[src/rtl/ncl_ring_pkg.sv]
// Shared dual-rail NCL definitions: rail encodings, the TH22 rail update and
// the binary-to-dual-rail encoder used for reset preloads.
package ncl_ring_pkg;

  localparam logic [1:0] RAIL_NULL = 2'b00;
  localparam logic [1:0] RAIL_D0   = 2'b01;
  localparam logic [1:0] RAIL_D1   = 2'b10;

  // Widest stage the encoder supports; wider stages need this raised.
  localparam int MAX_WIDTH = 32;

  // Gated C-element: sets when input and enable agree high, clears when both
  // are low, otherwise holds.
  function automatic logic th22_next(input logic r, input logic in, input logic en);
    return (in & en) | (r & (in | en));
  endfunction

  function automatic logic [2*MAX_WIDTH-1:0] encode_dual(input logic [MAX_WIDTH-1:0] value);
    logic [2*MAX_WIDTH-1:0] v;
    v = '0;
    for (int i = 0; i < MAX_WIDTH; i++) begin
      v[2*i +: 2] = value[i] ? RAIL_D1 : RAIL_D0;
    end
    return v;
  endfunction

endpackage

[src/rtl/ncl_ring_stage.sv]
// One ring stage: WIDTH gated TH22 rail pairs with a registered, hysteretic
// completion flag and a DATA/NULL reset preload.
module ncl_ring_stage
  import ncl_ring_pkg::*;
#(
  parameter int               WIDTH      = 1,
  parameter bit               INIT_DATA  = 1'b0,
  parameter logic [WIDTH-1:0] INIT_VALUE = WIDTH'(1)
) (
  input  logic               clk,
  input  logic               init,
  input  logic               run,
  input  logic [2*WIDTH-1:0] in_rails,
  input  logic               en,
  output logic [2*WIDTH-1:0] rails,
  output logic               comp
);

  localparam logic [2*MAX_WIDTH-1:0] INIT_ENC    = encode_dual(MAX_WIDTH'(INIT_VALUE));
  localparam logic [2*WIDTH-1:0]     RESET_RAILS = INIT_DATA ? INIT_ENC[2*WIDTH-1:0] : '0;

  logic [2*WIDTH-1:0] rails_nxt;
  logic               full_nxt;
  logic               empty_nxt;

  always_comb begin
    rails_nxt = '0;
    full_nxt  = 1'b1;
    for (int i = 0; i < 2*WIDTH; i++) begin
      rails_nxt[i] = th22_next(rails[i], in_rails[i], en);
    end
    for (int i = 0; i < WIDTH; i++) begin
      full_nxt = full_nxt & (rails_nxt[2*i] | rails_nxt[2*i+1]);
    end
    empty_nxt = ~|rails_nxt;
  end

  // Completion follows the new rails in the same edge, holding while the
  // stage is part-way between NULL and DATA.
  always_ff @(posedge clk or posedge init) begin
    if (init) begin
      rails <= RESET_RAILS;
      comp  <= INIT_DATA;
    end else if (run) begin
      rails <= rails_nxt;
      if (full_nxt)       comp <= 1'b1;
      else if (empty_nxt) comp <= 1'b0;
    end
  end

endmodule

[config.mk]
export PLATFORM = asap7
export DESIGN_NAME = ncl_ring_stage
export DESIGN_NICKNAME = d
export VERILOG_FILES = /design/src/rtl/ncl_ring_pkg.sv /design/src/rtl/ncl_ring_stage.sv
export SDC_FILE = /design/constraint.sdc
export NUM_CORES = 1
export LEC_CHECK = 0
export ABC_AREA = 1
export BUFFER_PORTS_ARGS = -buffer_cell BUFx4_ASAP7_75t_R
export CORE_AREA = 1 1 5.1 5.3
export CORNER = WC
export DETAILED_ROUTE_END_ITERATION = 6
export DIE_AREA = 0 0 6.1 6.3
export MAX_ROUTING_LAYER = M5
export PLACE_DENSITY = 0.43
export SYNTH_ARGS = -nofsm -noshare
export SYNTH_HDL_FRONTEND = slang
export SYNTH_SLANG_ARGS = --single-unit
[constraint.sdc]
# times in ps, capacitances in fF
create_clock -name clk -period 545 [get_ports clk]
set_input_delay 27.25 -clock clk [delete_from_list [all_inputs] [get_ports clk]]
set_output_delay 27.25 -clock clk [all_outputs]
set_load 5 [all_outputs]
[asap7_excerpts/config.mk]
# Some lines of asap7/config.mk
# A value set with ?= is a default, which the design's own settings replace.
export DONT_USE_CELLS          = *x1p*_ASAP7* *xp*_ASAP7*
export DONT_USE_CELLS          += SDF* ICG*
export MIN_ROUTING_LAYER       ?= M2
export MIN_CLK_ROUTING_LAYER   ?= M4
export MAX_ROUTING_LAYER       ?= M7
[asap7_excerpts/tech.lef]
# Some lines of asap7/lef/asap7_tech_1x_201209.lef
LAYER M1
  TYPE ROUTING ;
  DIRECTION VERTICAL ;
  PITCH 0.036 ;
  WIDTH 0.018 ;
END M1
LAYER M2
  TYPE ROUTING ;
  DIRECTION HORIZONTAL ;
  WIDTH 0.018 ;
  PITCH 0.045 0.036 ;
END M2
LAYER M3
  TYPE ROUTING ;
  DIRECTION VERTICAL ;
  PITCH 0.036 ;
  WIDTH 0.018 ;
END M3
LAYER M4
  TYPE ROUTING ;
  DIRECTION HORIZONTAL ;
  PITCH 0.048 ;
  WIDTH 0.024 ;
END M4
LAYER M5
  TYPE ROUTING ;
  DIRECTION VERTICAL ;
  PITCH 0.048 ;
  WIDTH 0.024 ;
END M5
LAYER M6
  TYPE ROUTING ;
  DIRECTION HORIZONTAL ;
  PITCH 0.064 ;
  WIDTH 0.032 ;
END M6
LAYER M7
  TYPE ROUTING ;
  DIRECTION VERTICAL ;
  PITCH 0.064 ;
  WIDTH 0.032 ;
  TYPE ROUTING ;
  DIRECTION VERTICAL ;
END M7
# Some lines of asap7/lef/asap7sc7p5t_28_R_1x_220121a.lef
SITE asap7sc7p5t
  CLASS CORE ;
  SIZE 0.054 BY 0.270 ;
END asap7sc7p5t
[asap7_excerpts/setRC.tcl]
# Some lines of asap7/setRC.tcl
# kohm/um and fF/um, for estimates until the routed wires are extracted.
set_layer_rc -layer M2 -resistance 4.62311E-02 -capacitance 1.84542E-01
set_layer_rc -layer M3 -resistance 3.63251E-02 -capacitance 1.53955E-01
set_layer_rc -layer M4 -resistance 2.03083E-02 -capacitance 1.89434E-01
set_layer_rc -layer M5 -resistance 1.93005E-02 -capacitance 1.71593E-01
set_layer_rc -layer M6 -resistance 1.18619E-02 -capacitance 1.76146E-01
set_layer_rc -layer M7 -resistance 1.25311E-02 -capacitance 1.47030E-01
set_wire_rc -signal -resistance 3.23151E-02 -capacitance 1.73323E-01
set_wire_rc -clock -resistance 5.13971E-02 -capacitance 1.44549E-01
[asap7_excerpts/cells.lib]
/* An excerpt, not the whole library; the values are those that the flow read. It holds, for a
   selection of cell families, the type with the most instances after synthesis (run 1). It also
   covers part of the worst setup path after layout (run 1). Some of that path's arcs have their
   delay table, with only the index points near the path's slews and loads. Further tables are
   examples, with their first few index points only. All files have the units and conditions of the
   first. Other cells, attributes and tables are omitted. */
/* asap7/lib/NLDM/asap7sc7p5t_AO_RVT_SS_nldm_211120.lib.gz */
library (asap7sc7p5t_AO_RVT_SS_nldm_211120) {
  delay_model : table_lookup;
  capacitive_load_unit (1,ff);
  leakage_power_unit : "1pW";
  time_unit : "1ps";
  voltage_unit : "1V";
  nom_temperature : 100;
  nom_voltage : 0.63;
  operating_conditions (PVT_0P63V_100C) {
    process : 1;
    temperature : 100;
    voltage : 0.63;
  }
  cell (AOI21x1_ASAP7_75t_R) {
    area : 0.11664;
    leakage_power () {
      value : 1808.77;
    }
    pin (Y) {
      direction : output;
      function : "(!A1 * !B) + (!A2 * !B)";
    }
    pin (A1) {
      direction : input;
      capacitance : 1.02945;
      rise_capacitance : 1.02081;
      fall_capacitance : 1.02945;
    }
    pin (A2) {
      direction : input;
      capacitance : 0.885352;
      rise_capacitance : 0.885352;
      fall_capacitance : 0.883103;
    }
    pin (B) {
      direction : input;
      capacitance : 1.06635;
      rise_capacitance : 1.06635;
      fall_capacitance : 1.06424;
    }
  }
}
/* asap7/lib/NLDM/asap7sc7p5t_INVBUF_RVT_SS_nldm_220122.lib.gz */
library (asap7sc7p5t_INVBUF_RVT_SS_nldm_211120) {
  lu_table_template (delay_template_7x7_x1) {
    variable_1 : input_net_transition;
    variable_2 : total_output_net_capacitance;
  }
  cell (BUFx4_ASAP7_75t_R) {
    area : 0.10206;
    pin (Y) {
      direction : output;
      function : "A";
      timing () {
        related_pin : "A";
        timing_sense : positive_unate;
        timing_type : combinational;
        cell_rise (delay_template_7x7_x1) {
          index_1 ("20, 40");
          index_2 ("2.88, 5.76, 11.52");
          values ( \
            "38.878, 44.8562, 55.1494", \
            "46.5593, 52.5005, 62.7893" \
          );
        }
      }
    }
    pin (A) {
      direction : input;
      capacitance : 0.511385;
      rise_capacitance : 0.511385;
      fall_capacitance : 0.510635;
    }
  }
  cell (INVx1_ASAP7_75t_R) {
    area : 0.04374;
    leakage_power () {
      value : 707.158;
    }
    pin (Y) {
      direction : output;
      function : "!A";
      timing () {
        related_pin : "A";
        timing_sense : negative_unate;
        timing_type : combinational;
        cell_rise (delay_template_7x7_x1) {
          index_1 ("40, 80");
          index_2 ("0.72, 1.44");
          values ( \
            "20.1677, 26.8262", \
            "26.7299, 36.0015" \
          );
        }
      }
    }
    pin (A) {
      direction : input;
      capacitance : 0.578766;
      rise_capacitance : 0.578766;
      fall_capacitance : 0.578112;
    }
  }
}
/* asap7/lib/NLDM/asap7sc7p5t_SEQ_RVT_SS_nldm_220123.lib */
library (asap7sc7p5t_SEQ_RVT_SS_nldm_220123) {
  lu_table_template (delay_template_7x7) {
    variable_1 : input_net_transition;
    variable_2 : total_output_net_capacitance;
  }
  power_lut_template (passive_power_template_7x1) {
    variable_1 : input_transition_time;
  }
  cell (DFFASRHQNx1_ASAP7_75t_R) {
    area : 0.37908;
    leakage_power () {
      value : 4004.39;
    }
    pin (QN) {
      direction : output;
      function : "IQN";
      timing () {
        related_pin : "CLK";
        timing_sense : non_unate;
        timing_type : rising_edge;
        cell_fall (delay_template_7x7) {
          index_1 ("10, 20, 40");
          index_2 ("1.44, 2.88, 5.76");
          values ( \
            "91.5516, 105.75, 126.286", \
            "95.2297, 109.433, 129.978", \
            "102.134, 116.347, 136.878" \
          );
        }
      }
    }
    pin (CLK) {
      direction : input;
      capacitance : 0.433982;
      rise_capacitance : 0.433982;
      fall_capacitance : 0.433396;
      internal_power () {
        when : "(!D * !RESETN * !SETN * !QN)";
        rise_power (passive_power_template_7x1) {
          index_1 ("5, 10, 20");
          values ( \
            "0.212268, 0.210696, 0.208206" \
          );
        }
      }
    }
    pin (D) {
      direction : input;
      capacitance : 0.527811;
      rise_capacitance : 0.527811;
      fall_capacitance : 0.521693;
    }
    pin (RESETN) {
      direction : input;
      capacitance : 0.704025;
      rise_capacitance : 0.704025;
      fall_capacitance : 0.701066;
    }
    pin (SETN) {
      direction : input;
      capacitance : 1.02641;
      rise_capacitance : 1.02641;
      fall_capacitance : 1.0259;
    }
    ff (IQN,IQNN) {
      clear : "!SETN";
      clocked_on : "CLK";
      next_state : "!D";
      preset : "!RESETN";
    }
  }
}
/* asap7/lib/NLDM/asap7sc7p5t_SIMPLE_RVT_SS_nldm_211120.lib.gz */
library (asap7sc7p5t_SIMPLE_RVT_SS_nldm_211120) {
  power_lut_template (power_template_7x7_x1) {
    variable_1 : input_transition_time;
    variable_2 : total_output_net_capacitance;
  }
  cell (NAND2x1_ASAP7_75t_R) {
    area : 0.08748;
    leakage_power () {
      value : 1019.9;
    }
    pin (Y) {
      direction : output;
      function : "(!A) + (!B)";
      internal_power () {
        related_pin : "B";
        rise_power (power_template_7x7_x1) {
          index_1 ("5, 10, 20");
          index_2 ("0.72, 1.44, 2.88");
          values ( \
            "0.154834, 0.159677, 0.1632", \
            "0.148475, 0.154539, 0.158739", \
            "0.143537, 0.146808, 0.152931" \
          );
        }
      }
    }
    pin (A) {
      direction : input;
      capacitance : 0.924899;
      rise_capacitance : 0.924899;
      fall_capacitance : 0.89242;
    }
    pin (B) {
      direction : input;
      capacitance : 0.924444;
      rise_capacitance : 0.924352;
      fall_capacitance : 0.924444;
    }
  }
}
# == Use of the excerpt's cells after synthesis (run 1) ==
# synth_cells_by_type
cell,n,total_area_um2
INVx1,5,0.219
NAND2x1,4,0.350
DFFASRHQNx1,3,1.137
AOI21x1,2,0.233
types not in the excerpt (7),9,0.744
all cells,23,2.683

# == Worst setup path after layout (run 1), arc by arc ==
# Extracted parasitics: loads include the wires, and delays are computed at the effective capacitance, not at the whole load.
# layout_path_start
path_kind,register -> output
launch_clock_arrival_ps,49.3
# layout_path_arcs
cell,arc,edge_in_out,wire_delay_in_ps,input_slew_ps,load_fF,arc_delay_ps,t_out_ps
DFFASRHQNx1,CLK->QN,rise->fall,0.0,15.0,3.16,109.4,158.7
INVx1,A->Y,fall->rise,0.2,63.4,0.54,21.9,180.8
BUFx4,A->Y,rise->rise,0.0,25.7,5.10,45.5,226.3
# layout_capture
t_arrival_ps,226.7
required_ps,517.8
path_slack_ps,291.0

==> flow_metrics.py, run 1 <==
metrics = {
    "yosys": {
        "yosysMostFrequentCell": "INVx1",
        "yosysTopAreaCell": "DFFASRHQNx1",
        "synth_cells": 23,
        "ys_seq_elements": 3,
        "ys_warn_count": 1,
        "synthArstFlopShare_pct": 100,
        "netlist_area_um2": 2.68,
        "ys_types": 11,
        "synth_commonest_cells": "INVx1, NAND2x1, DFFASRHQNx1",
        "synth_ff_type": "DFFASRHQNx1",
        "yosysTopAreaCellShare_pct": 42.4,
        "syn_avg_cell_area_um2": 0.117,
        "synth_area_leaders": "DFFASRHQNx1, NAND2x1, AOI21x1",
        "synth-seq-area-share_pct": 42.4,
    },
    "cells_and_area": {
        "fillerInstances": 93,
        "finish.utilization_pct": 29.4,
        "layout-drive-gt1-share_pct": 42.1,
        "area_growth_pct": 79.9,
        "antenna_cells": 0,
        "nNetsFinal": 45,
    },
    "cts": {
        "htreeDepth": 1,
        "cts-resized-gates": 0,
        "root_buffer": "BUFx2",
        "numCtsBuffers": 3,
        "cts.path.max_buffers": 2,
        "cts_tree": "done",
        "insertion_delay_ps": 49,
        "holdBufCountCts": 1,
        "cts_setup_buffers": 0,
        "clk_pin_slew_ps": 15,
        "cts.sinks": 3,
    },
    "drt": {
        "drtIter0Drc": 6,
        "first_pass_iters": 2,
        "viasPerCell": 3.15,
        "m3_length_um": 24,
        "wl_m4_um": 6,
        "ant_nets": 0,
        "drc": 0,
        "wl_m2_um": 19,
        "vias": 214,
        "dr.max_layer_used": "M5",
        "drt-total-wl_um": 53,
        "wl_per_cell_um": 0.779,
    },
    "critical_path": {
        "start_kind": "flop",
        "rrSetupSlack_ps": 327,
        "required_ps": 518,
        "end_kind": "output pin",
        "r2r-start": "rails[1]$_DFFE_PP0P_",
        "r2r-end": "comp$_DFFE_PP0P_",
        "arrival_ps": 227,
        "cp_max_fo": 3,
        "r2r_cells": 4,
        "worst-setup-path-type": "reg2out",
    },
    "worst_hold_path": {
        "hp-class": "in2async",
    },
    "sta": {
        "setup_violations": 0,
        "setup_tns_ps": 0,
        "hold_viol": 0,
        "rsz0062_at_grt": "no",
        "fin_crit_sh_pct": 46.6,
        "period_minus_slack_ps": 254,
        "relSlewSlack_pct": 79.1,
        "tightest_slew_ps": 67.0,
        "clock.fmax_mhz": 3940,
        "drv_slew": 0,
        "worst_hold_slack_ps": 23.7,
        "fin_skew_ps": 2.13,
    },
    "global_routing": {
        "overflow": 0,
        "grt_pass1_wl_um": 96,
        "grt_pass1_vias": 253,
        "grt_max_degree": 5,
        "track_usage_pct": 2.83,
    },
    "placement": {
        "gp_congestion": 0.484,
        "dp_hpwl_um": 51.3,
        "portBuffers": 8,
    },
    "floorplan": {
        "rows": 15,
        "core_area_um2": 16.4,
        "die_y_um": 6.30,
        "die_width_um": 6.10,
        "die_area_um2": 38.4,
        "io_pins": 9,
        "start_util_pct": 16.4,
    },
    "power": {
        "cellPowerDensity_mw_per_mm2": 4380,
        "power.leakage_nw": 41.1,
        "ir_drop_mv": 0.805,
    },
    "outcome": {
        "status": "finished, final reports clean",
    },
    "flow_run": {
        "maxCapViolations": 0,
    },
}
critical path, stage by stage (launching register included):
cell and delay, ps:
DFFASRHQNx1 109, INVx1 22, BUFx4 45
sequential cells by signal, summed over array words and instances, names as in the netlist:
register and flops:
rails 2, comp 1
how the worst max path moves through the flow:
stage | startpoint | end
final | rails[0]$_DFFE_PP0P_ | rails[0]
after global routing | rails[0]$_DFFE_PP0P_ | rails[0]
after CTS | rails[0]$_DFFE_PP0P_ | rails[0]
after detailed placement | rails[1]$_DFFE_PP0P_ | comp$_DFFE_PP0P_
after global placement | rails[1]$_DFFE_PP0P_ | comp$_DFFE_PP0P_
after floorplan | rails[1]$_DFFE_PP0P_ | comp$_DFFE_PP0P_
per-stage QoR:
stage / instance area [um^2] / power [mW] / std cells / worst slack [ps]
after floorplan: 2.77 / 0.0102 / 25 / 314
after global placement: 4.46 / 0.0129 / 63 / 327
after detailed placement: 4.46 / 0.0130 / 63 / 325
after CTS: 4.83 / 0.0215 / 68 / 288
after global routing: 4.83 / 0.0224 / 68 / 281
final: 4.83 / 0.0211 / 68 / 291
cells by family after synthesis:
logic type	after synthesis	share of synthesized area, %
flops	3	42.4
buf+inv	7	13.0
compound gates	6	23.4
other cells	1	1.63
simple gates	6	19.6
where the power goes:
group / switching (mW) / internal [mW]
registers: 0.000742 / 0.00518
logic: 0.00378 / 0.00314
clock network: 0.00257 / 0.00569
total: 0.00710 / 0.0140
cell usage in the layout, fill, tap and decap left out:
cell	count
AO21x1	2
AOI21x1	2
BUFx2	5
BUFx4	8
DFFASRHQNx1	3
INVx1	5
INVx2	1
INVx3	1
NAND2x1	4
NOR2x1	2
OA21x2	1
OAI21x1	1
TIEHIx1	3
final cells by class:
cell class,count,area (um^2),share of cell area [%]
repair buffers,9,0.889,18.4
flip-flops and latches,3,1.14,23.6
clock buffers,4,0.292,6.04
multi-input cells,12,1.15,23.9
inverters,7,0.350,7.25
tie cells,3,0.131,2.72
well taps,30,0.875,18.1
routing by layer:
layer	up-vias	GRT usage [%]
M7	-	-
M1	93	-
M4	5	0.917
M2	102	4.20
M6	0	-
M5	0	1.96
M3	14	3.74
No activity file was read; power rests on OpenSTA's default activity.
==> run 2, diff against run 1 <==
Clock period 545 ps to 245 ps, I/O delays scaled along.
==> run 2 against run 1 <==
  * Sequential share of layout area is 0.42 points lower
  * Worst setup slack lost 280 ps
  * Flip-flop and latch count unchanged
  * Routed wire length grew 7.5%
  * Hold slack lost 16 ps
  * Sequential power grew 120%
  * Critical path type unchanged
==> flow_metrics.py, run 2 (synthesis gave the netlist of run 1 again) <==
metrics = {
    "cells_and_area": {
        "top_register": "rails",
        "nNetsFinal": 46,
        "fillerInstances": 87,
        "antenna_cells": 0,
        "top_regs": "rails x2, comp x1",
        "layout-drive-gt1-share_pct": 43.6,
        "final_common_cell": "BUFx4",
        "layout_common_cells": "BUFx4, INVx1, BUFx2",
        "largest_reg_flops": 2,
        "area_growth_pct": 83.1,
    },
    "power": {
        "p_int_mw": 0.0318,
        "p_switching_mw": 0.0160,
        "power.leakage_nw": 42.5,
        "ir_drop_mv": 2.40,
        "clock_power_share_pct": 38.2,
        "cellPowerDensity_mw_per_mm2": 9740,
        "switching_share_pct": 33.5,
        "p_comb_share_pct": 35.0,
        "seqPwrFrac_pct": 26.8,
        "power_mw": 0.0479,
    },
    "critical_path": {
        "required_ps": 233,
        "crit_path_max_incr_delay_ps": 99,
        "rrSetupSlack_ps": 21,
        "worst-setup-path-type": "reg2out",
        "worstPathCellList": "INVx3 -> BUFx4",
        "crit_family": "flip-flops",
        "start_kind": "flop",
        "end_kind": "output pin",
        "path_buf_inv": 2,
        "cp_slowest_cell": "DFFASRHQNx1",
        "arrival_ps": 217,
        "cp_max_fo": 3,
    },
    "drt": {
        "viasPerCell": 3.20,
        "drc": 0,
        "drt-total-wl_um": 57,
        "vias": 221,
        "ant_nets": 0,
        "drtIter0Drc": 0,
        "first_pass_iters": 1,
        "wl_per_cell_um": 0.826,
    },
    "sta": {
        "setup_tns_ps": 0,
        "rsz0062_at_grt": "no",
        "tightest_slew_ps": 51.5,
        "setup_violations": 0,
        "fin_crit_sh_pct": 93.5,
        "hold_viol": 0,
        "fin_skew_ps": 2.65,
        "period_minus_slack_ps": 229,
        "clock.fmax_mhz": 4360,
        "relSlewSlack_pct": 83.9,
        "drv_slew": 0,
    },
    "flow_run": {
        "maxCapViolations": 0,
    },
    "cts": {
        "root_buffer": "BUFx2",
        "htreeDepth": 1,
        "cts.sinks": 3,
        "insertion_delay_ps": 49,
        "cts_tree": "done",
        "cts.path.max_buffers": 2,
        "numCtsBuffers": 3,
        "clk_pin_slew_ps": 15,
    },
    "floorplan": {
        "io_pins": 9,
        "die_width_um": 6.10,
        "rows": 15,
        "die_y_um": 6.30,
        "core_area_um2": 16.4,
        "start_util_pct": 16.4,
        "die_area_um2": 38.4,
    },
    "placement": {
        "portBuffers": 8,
        "gp_congestion": 0.495,
        "dp_hpwl_um": 50.3,
    },
    "worst_hold_path": {
        "hp-class": "in2async",
    },
    "global_routing": {
        "track_usage_pct": 2.90,
        "overflow": 0,
        "grt_pass1_vias": 260,
        "grt_max_degree": 5,
        "grt_pass1_wl_um": 102,
    },
    "outcome": {
        "status": "finished, final reports clean",
    },
}
## run 2: cell types whose count changed in the layout (fill, tap and decap cells not counted)
cell	change
BUFx3	+1
## run 2: worst reg2reg max path: cells and delay by family (launching register included)
family	cells	stage delay, ps
buffers and inverters	1	22
AO/OA/AOI/OAI	1	29
AND/OR/NAND/NOR	2	40
flip-flops	1	99
## run 2: layout make-up
| cell class | instances | area, um^2 | area share [%] |
|---|---|---|---|
| tie cells | 3 | 0.131 | 2.67 |
| repair buffers | 10 | 0.977 | 19.9 |
| multi-input cells | 12 | 1.15 | 23.4 |
| clock buffers | 4 | 0.292 | 5.93 |
| well taps | 30 | 0.875 | 17.8 |
| flip-flops and latches | 3 | 1.14 | 23.1 |
| inverters | 7 | 0.350 | 7.12 |
## run 2: final timing paths
path,from,to,cells past startpoint
setup / recovery,rails[1]$_DFFE_PP0P_,rails[1],2
hold / removal,init,rails[1]$_DFFE_PP0P_,3
setup reg to reg,rails[1]$_DFFE_PP0P_,comp$_DFFE_PP0P_,4
hold reg to reg,comp$_DFFE_PP0P_,comp$_DFFE_PP0P_,3
max in group asynchronous,init,rails[0]$_DFFE_PP0P_,3
min in group clk,run,rails[1]$_DFFE_PP0P_,4
## run 2: layer usage
metal	wire length [um]	vias to the layer above	global-route usage [%]
M1	-	96	-
M2	21	108	4.19
M3	26	14	4.23
M4	6	3	1.26
M5	3	0	1.31
M6	0	0	-
M7	0	-	-
## run 2: what timing repair did
item / 4_1_cts / 5_1_grt
endpoints found under the setup margin: 0 / 1
setup buffers: 0 / 1
gates resized for setup: 0 / 0
hold buffers: 1 / 0
endpoints found under the hold margin: 3 / 0
## run 2: power by group through the flow
stage | logic (mW) | registers [mW] | clock network, mW
2_1_floorplan | 0.00971 | 0.0131 | 0
4_1_cts | 0.0157 | 0.0133 | 0.0186
3_3_place_gp | 0.0153 | 0.0133 | 0
6_report | 0.0168 | 0.0128 | 0.0183
5_1_grt | 0.0177 | 0.0130 | 0.0192
3_5_place_dp | 0.0155 | 0.0134 | 0
## run 2: metrics by stage
step,utilization (%),instances,hold WS (ps),area [um^2],setup slack [ps]
after CTS,29.4,68,8.23,4.83,3.12
after global placement,27.2,63,33.9,4.46,28.2
after global routing,30.0,69,9.01,4.91,9.16
after detailed placement,27.2,63,34.9,4.46,25.0
final,30.0,69,8.09,4.91,15.9
after floorplan,-,25,-5.04,2.77,14.0
==> run 3, diff against run 2 <==
Settings changed: GPL_TIMING_DRIVEN from default to 0, REMOVE_ABC_BUFFERS from default to 1.
==> run 3 against run 2 <==
  * Combinational power hardly changed
  * Hold slack improved by 1.1 ps
  * Sequential share of layout area unchanged
  * Flip-flop and latch count did not move
  * Routed wire length fell by 23%
  * Die area unchanged
  * Fmax is 2.6% higher
  * Sequential power hardly changed
  * Critical endpoint unchanged
  * Largest power group unchanged
  * Highest routed layer unchanged
==> flow_metrics.py, run 3 (synthesis gave the netlist of run 1 again) <==
metrics = {
    "outcome": {
        "status": "finished, final reports clean",
    },
    "drt": {
        "viasPerCell": 3.23,
        "vias": 223,
        "drc": 0,
        "wl_per_cell_um": 0.638,
        "wl_m4_um": 4,
        "dr.max_layer_used": "M5",
        "drtIter0Drc": 0,
        "first_pass_iters": 1,
        "drt-total-wl_um": 44,
        "m3_length_um": 18,
        "ant_nets": 0,
        "wl_m2_um": 19,
    },
    "global_routing": {
        "grt_pass1_wl_um": 80,
        "overflow": 0,
        "grt_max_degree": 5,
        "grt_pass1_vias": 222,
        "track_usage_pct": 2.33,
    },
    "cells_and_area": {
        "nNetsFinal": 46,
        "final_common_cell": "BUFx4",
        "largest_reg_flops": 2,
        "fillerInstances": 90,
        "top_register": "rails",
        "finish.utilization_pct": 30.0,
        "top_regs": "rails x2, comp x1",
        "layout_common_cells": "BUFx4, INVx1, BUFx2",
        "antenna_cells": 0,
        "layout-drive-gt1-share_pct": 43.6,
        "area_growth_pct": 83.1,
        "final_area_um2": 4.91,
    },
    "cts": {
        "clk_pin_slew_ps": 14,
        "cts-resized-gates": 0,
        "cts.path.max_buffers": 2,
        "root_buffer": "BUFx2",
        "numCtsBuffers": 3,
        "htreeDepth": 1,
        "insertion_delay_ps": 49,
        "cts.sinks": 3,
        "cts_tree": "done",
    },
    "sta": {
        "drv_slew": 0,
        "period_minus_slack_ps": 223,
        "clock.fmax_mhz": 4480,
        "worst_hold_slack_ps": 9.17,
        "fin_skew_ps": 1.56,
        "hold_viol": 0,
        "tightest_slew_ps": 49.0,
        "fin_crit_sh_pct": 91.1,
        "rsz0062_at_grt": "no",
        "setup_violations": 0,
        "setup_tns_ps": 0,
        "relSlewSlack_pct": 84.7,
    },
    "floorplan": {
        "core_area_um2": 16.4,
        "start_util_pct": 16.4,
        "rows": 15,
        "die_y_um": 6.30,
        "die_area_um2": 38.4,
        "io_pins": 9,
        "die_width_um": 6.10,
    },
    "critical_path": {
        "required_ps": 233,
        "cp_max_fo": 3,
        "start_kind": "flop",
        "arrival_ps": 211,
        "end_kind": "output pin",
        "r2r-start": "rails[1]$_DFFE_PP0P_",
        "worst-setup-path-type": "reg2out",
        "crit_path_start": "rails[1]$_DFFE_PP0P_",
    },
    "power": {
        "p_comb_share_pct": 34.9,
        "switching_share_pct": 32.6,
        "seqPwrFrac_pct": 26.8,
        "power_mw": 0.0472,
        "power.leakage_nw": 42.5,
        "p_int_mw": 0.0318,
        "ir_drop_mv": 2.08,
        "p_switching_mw": 0.0154,
        "clock_power_share_pct": 38.3,
        "cellPowerDensity_mw_per_mm2": 9620,
    },
    "placement": {
        "portBuffers": 8,
        "dp_hpwl_um": 41.3,
        "place_area_um2": 4.46,
        "gp_congestion": 0.490,
    },
    "flow_run": {
        "maxCapViolations": 0,
    },
    "worst_hold_path": {
        "hp-class": "in2async",
    },
}
[run 3: cell counts in the layout (fill, tap and decap cells not counted)]
Identical to the previous run, type by type.
[run 3: critical path, stage by stage (launching register included)]
cell and delay [ps]:
DFFASRHQNx1 95, INVx3 21, BUFx4 45
[run 3: per-layer routing]
metal / up-vias / global-route usage [%]
M1: 96 / -
M2: 107 / 3.49
M3: 15 / 2.69
M4: 5 / 1.26
M5: 0 / 1.63
M6: 0 / -
M7: - / -
[run 3: metrics by stage]
stage,std cells,setup WS [ps]
final,69,21.7
after global routing,69,12.1
after CTS,68,5.37
after detailed placement,63,27.2
after global placement,63,27.1
after floorplan,25,14.0
[run 3: path summary, 6_finish.rpt]
| path | slack, ps | cells after the start | end |
|---|---|---|---|
| worst max-delay path | 22 | 2 | rails[1] |
| worst min-delay path | 9 | 3 | rails[0]$_DFFE_PP0P_ |
| worst max register to register | 27 | 4 | comp$_DFFE_PP0P_ |
| worst min register to register | 106 | 3 | rails[1]$_DFFE_PP0P_ |
| max in group asynchronous | 222 | 3 | rails[1]$_DFFE_PP0P_ |
| min in group clk | 17 | 4 | comp$_DFFE_PP0P_ |
[run 3: power by group through the flow]
stage	logic [mW]	clock network, mW	registers (mW)
finish	0.0165	0.0181	0.0127
global route	0.0173	0.0190	0.0128
CTS	0.0155	0.0183	0.0132
detailed placement	0.0153	0	0.0133
global placement	0.0153	0	0.0133
floorplan	0.00971	0	0.0131
[run 3: area by class of cell]
class / count / area, um^2 / area share (%)
clock buffer: 4 / 0.292 / 5.93
sequential: 3 / 1.14 / 23.1
tap: 30 / 0.875 / 17.8
inverter: 7 / 0.350 / 7.12
tie: 3 / 0.131 / 2.67
multi-input combinational: 12 / 1.15 / 23.4
timing repair buffer: 10 / 0.977 / 19.9
[run 3: what timing repair did]
item,in CTS,in global routing
hold buffers,1,0
setup endpoints to repair,0,1
setup buffers,0,1
hold endpoints to repair,3,0
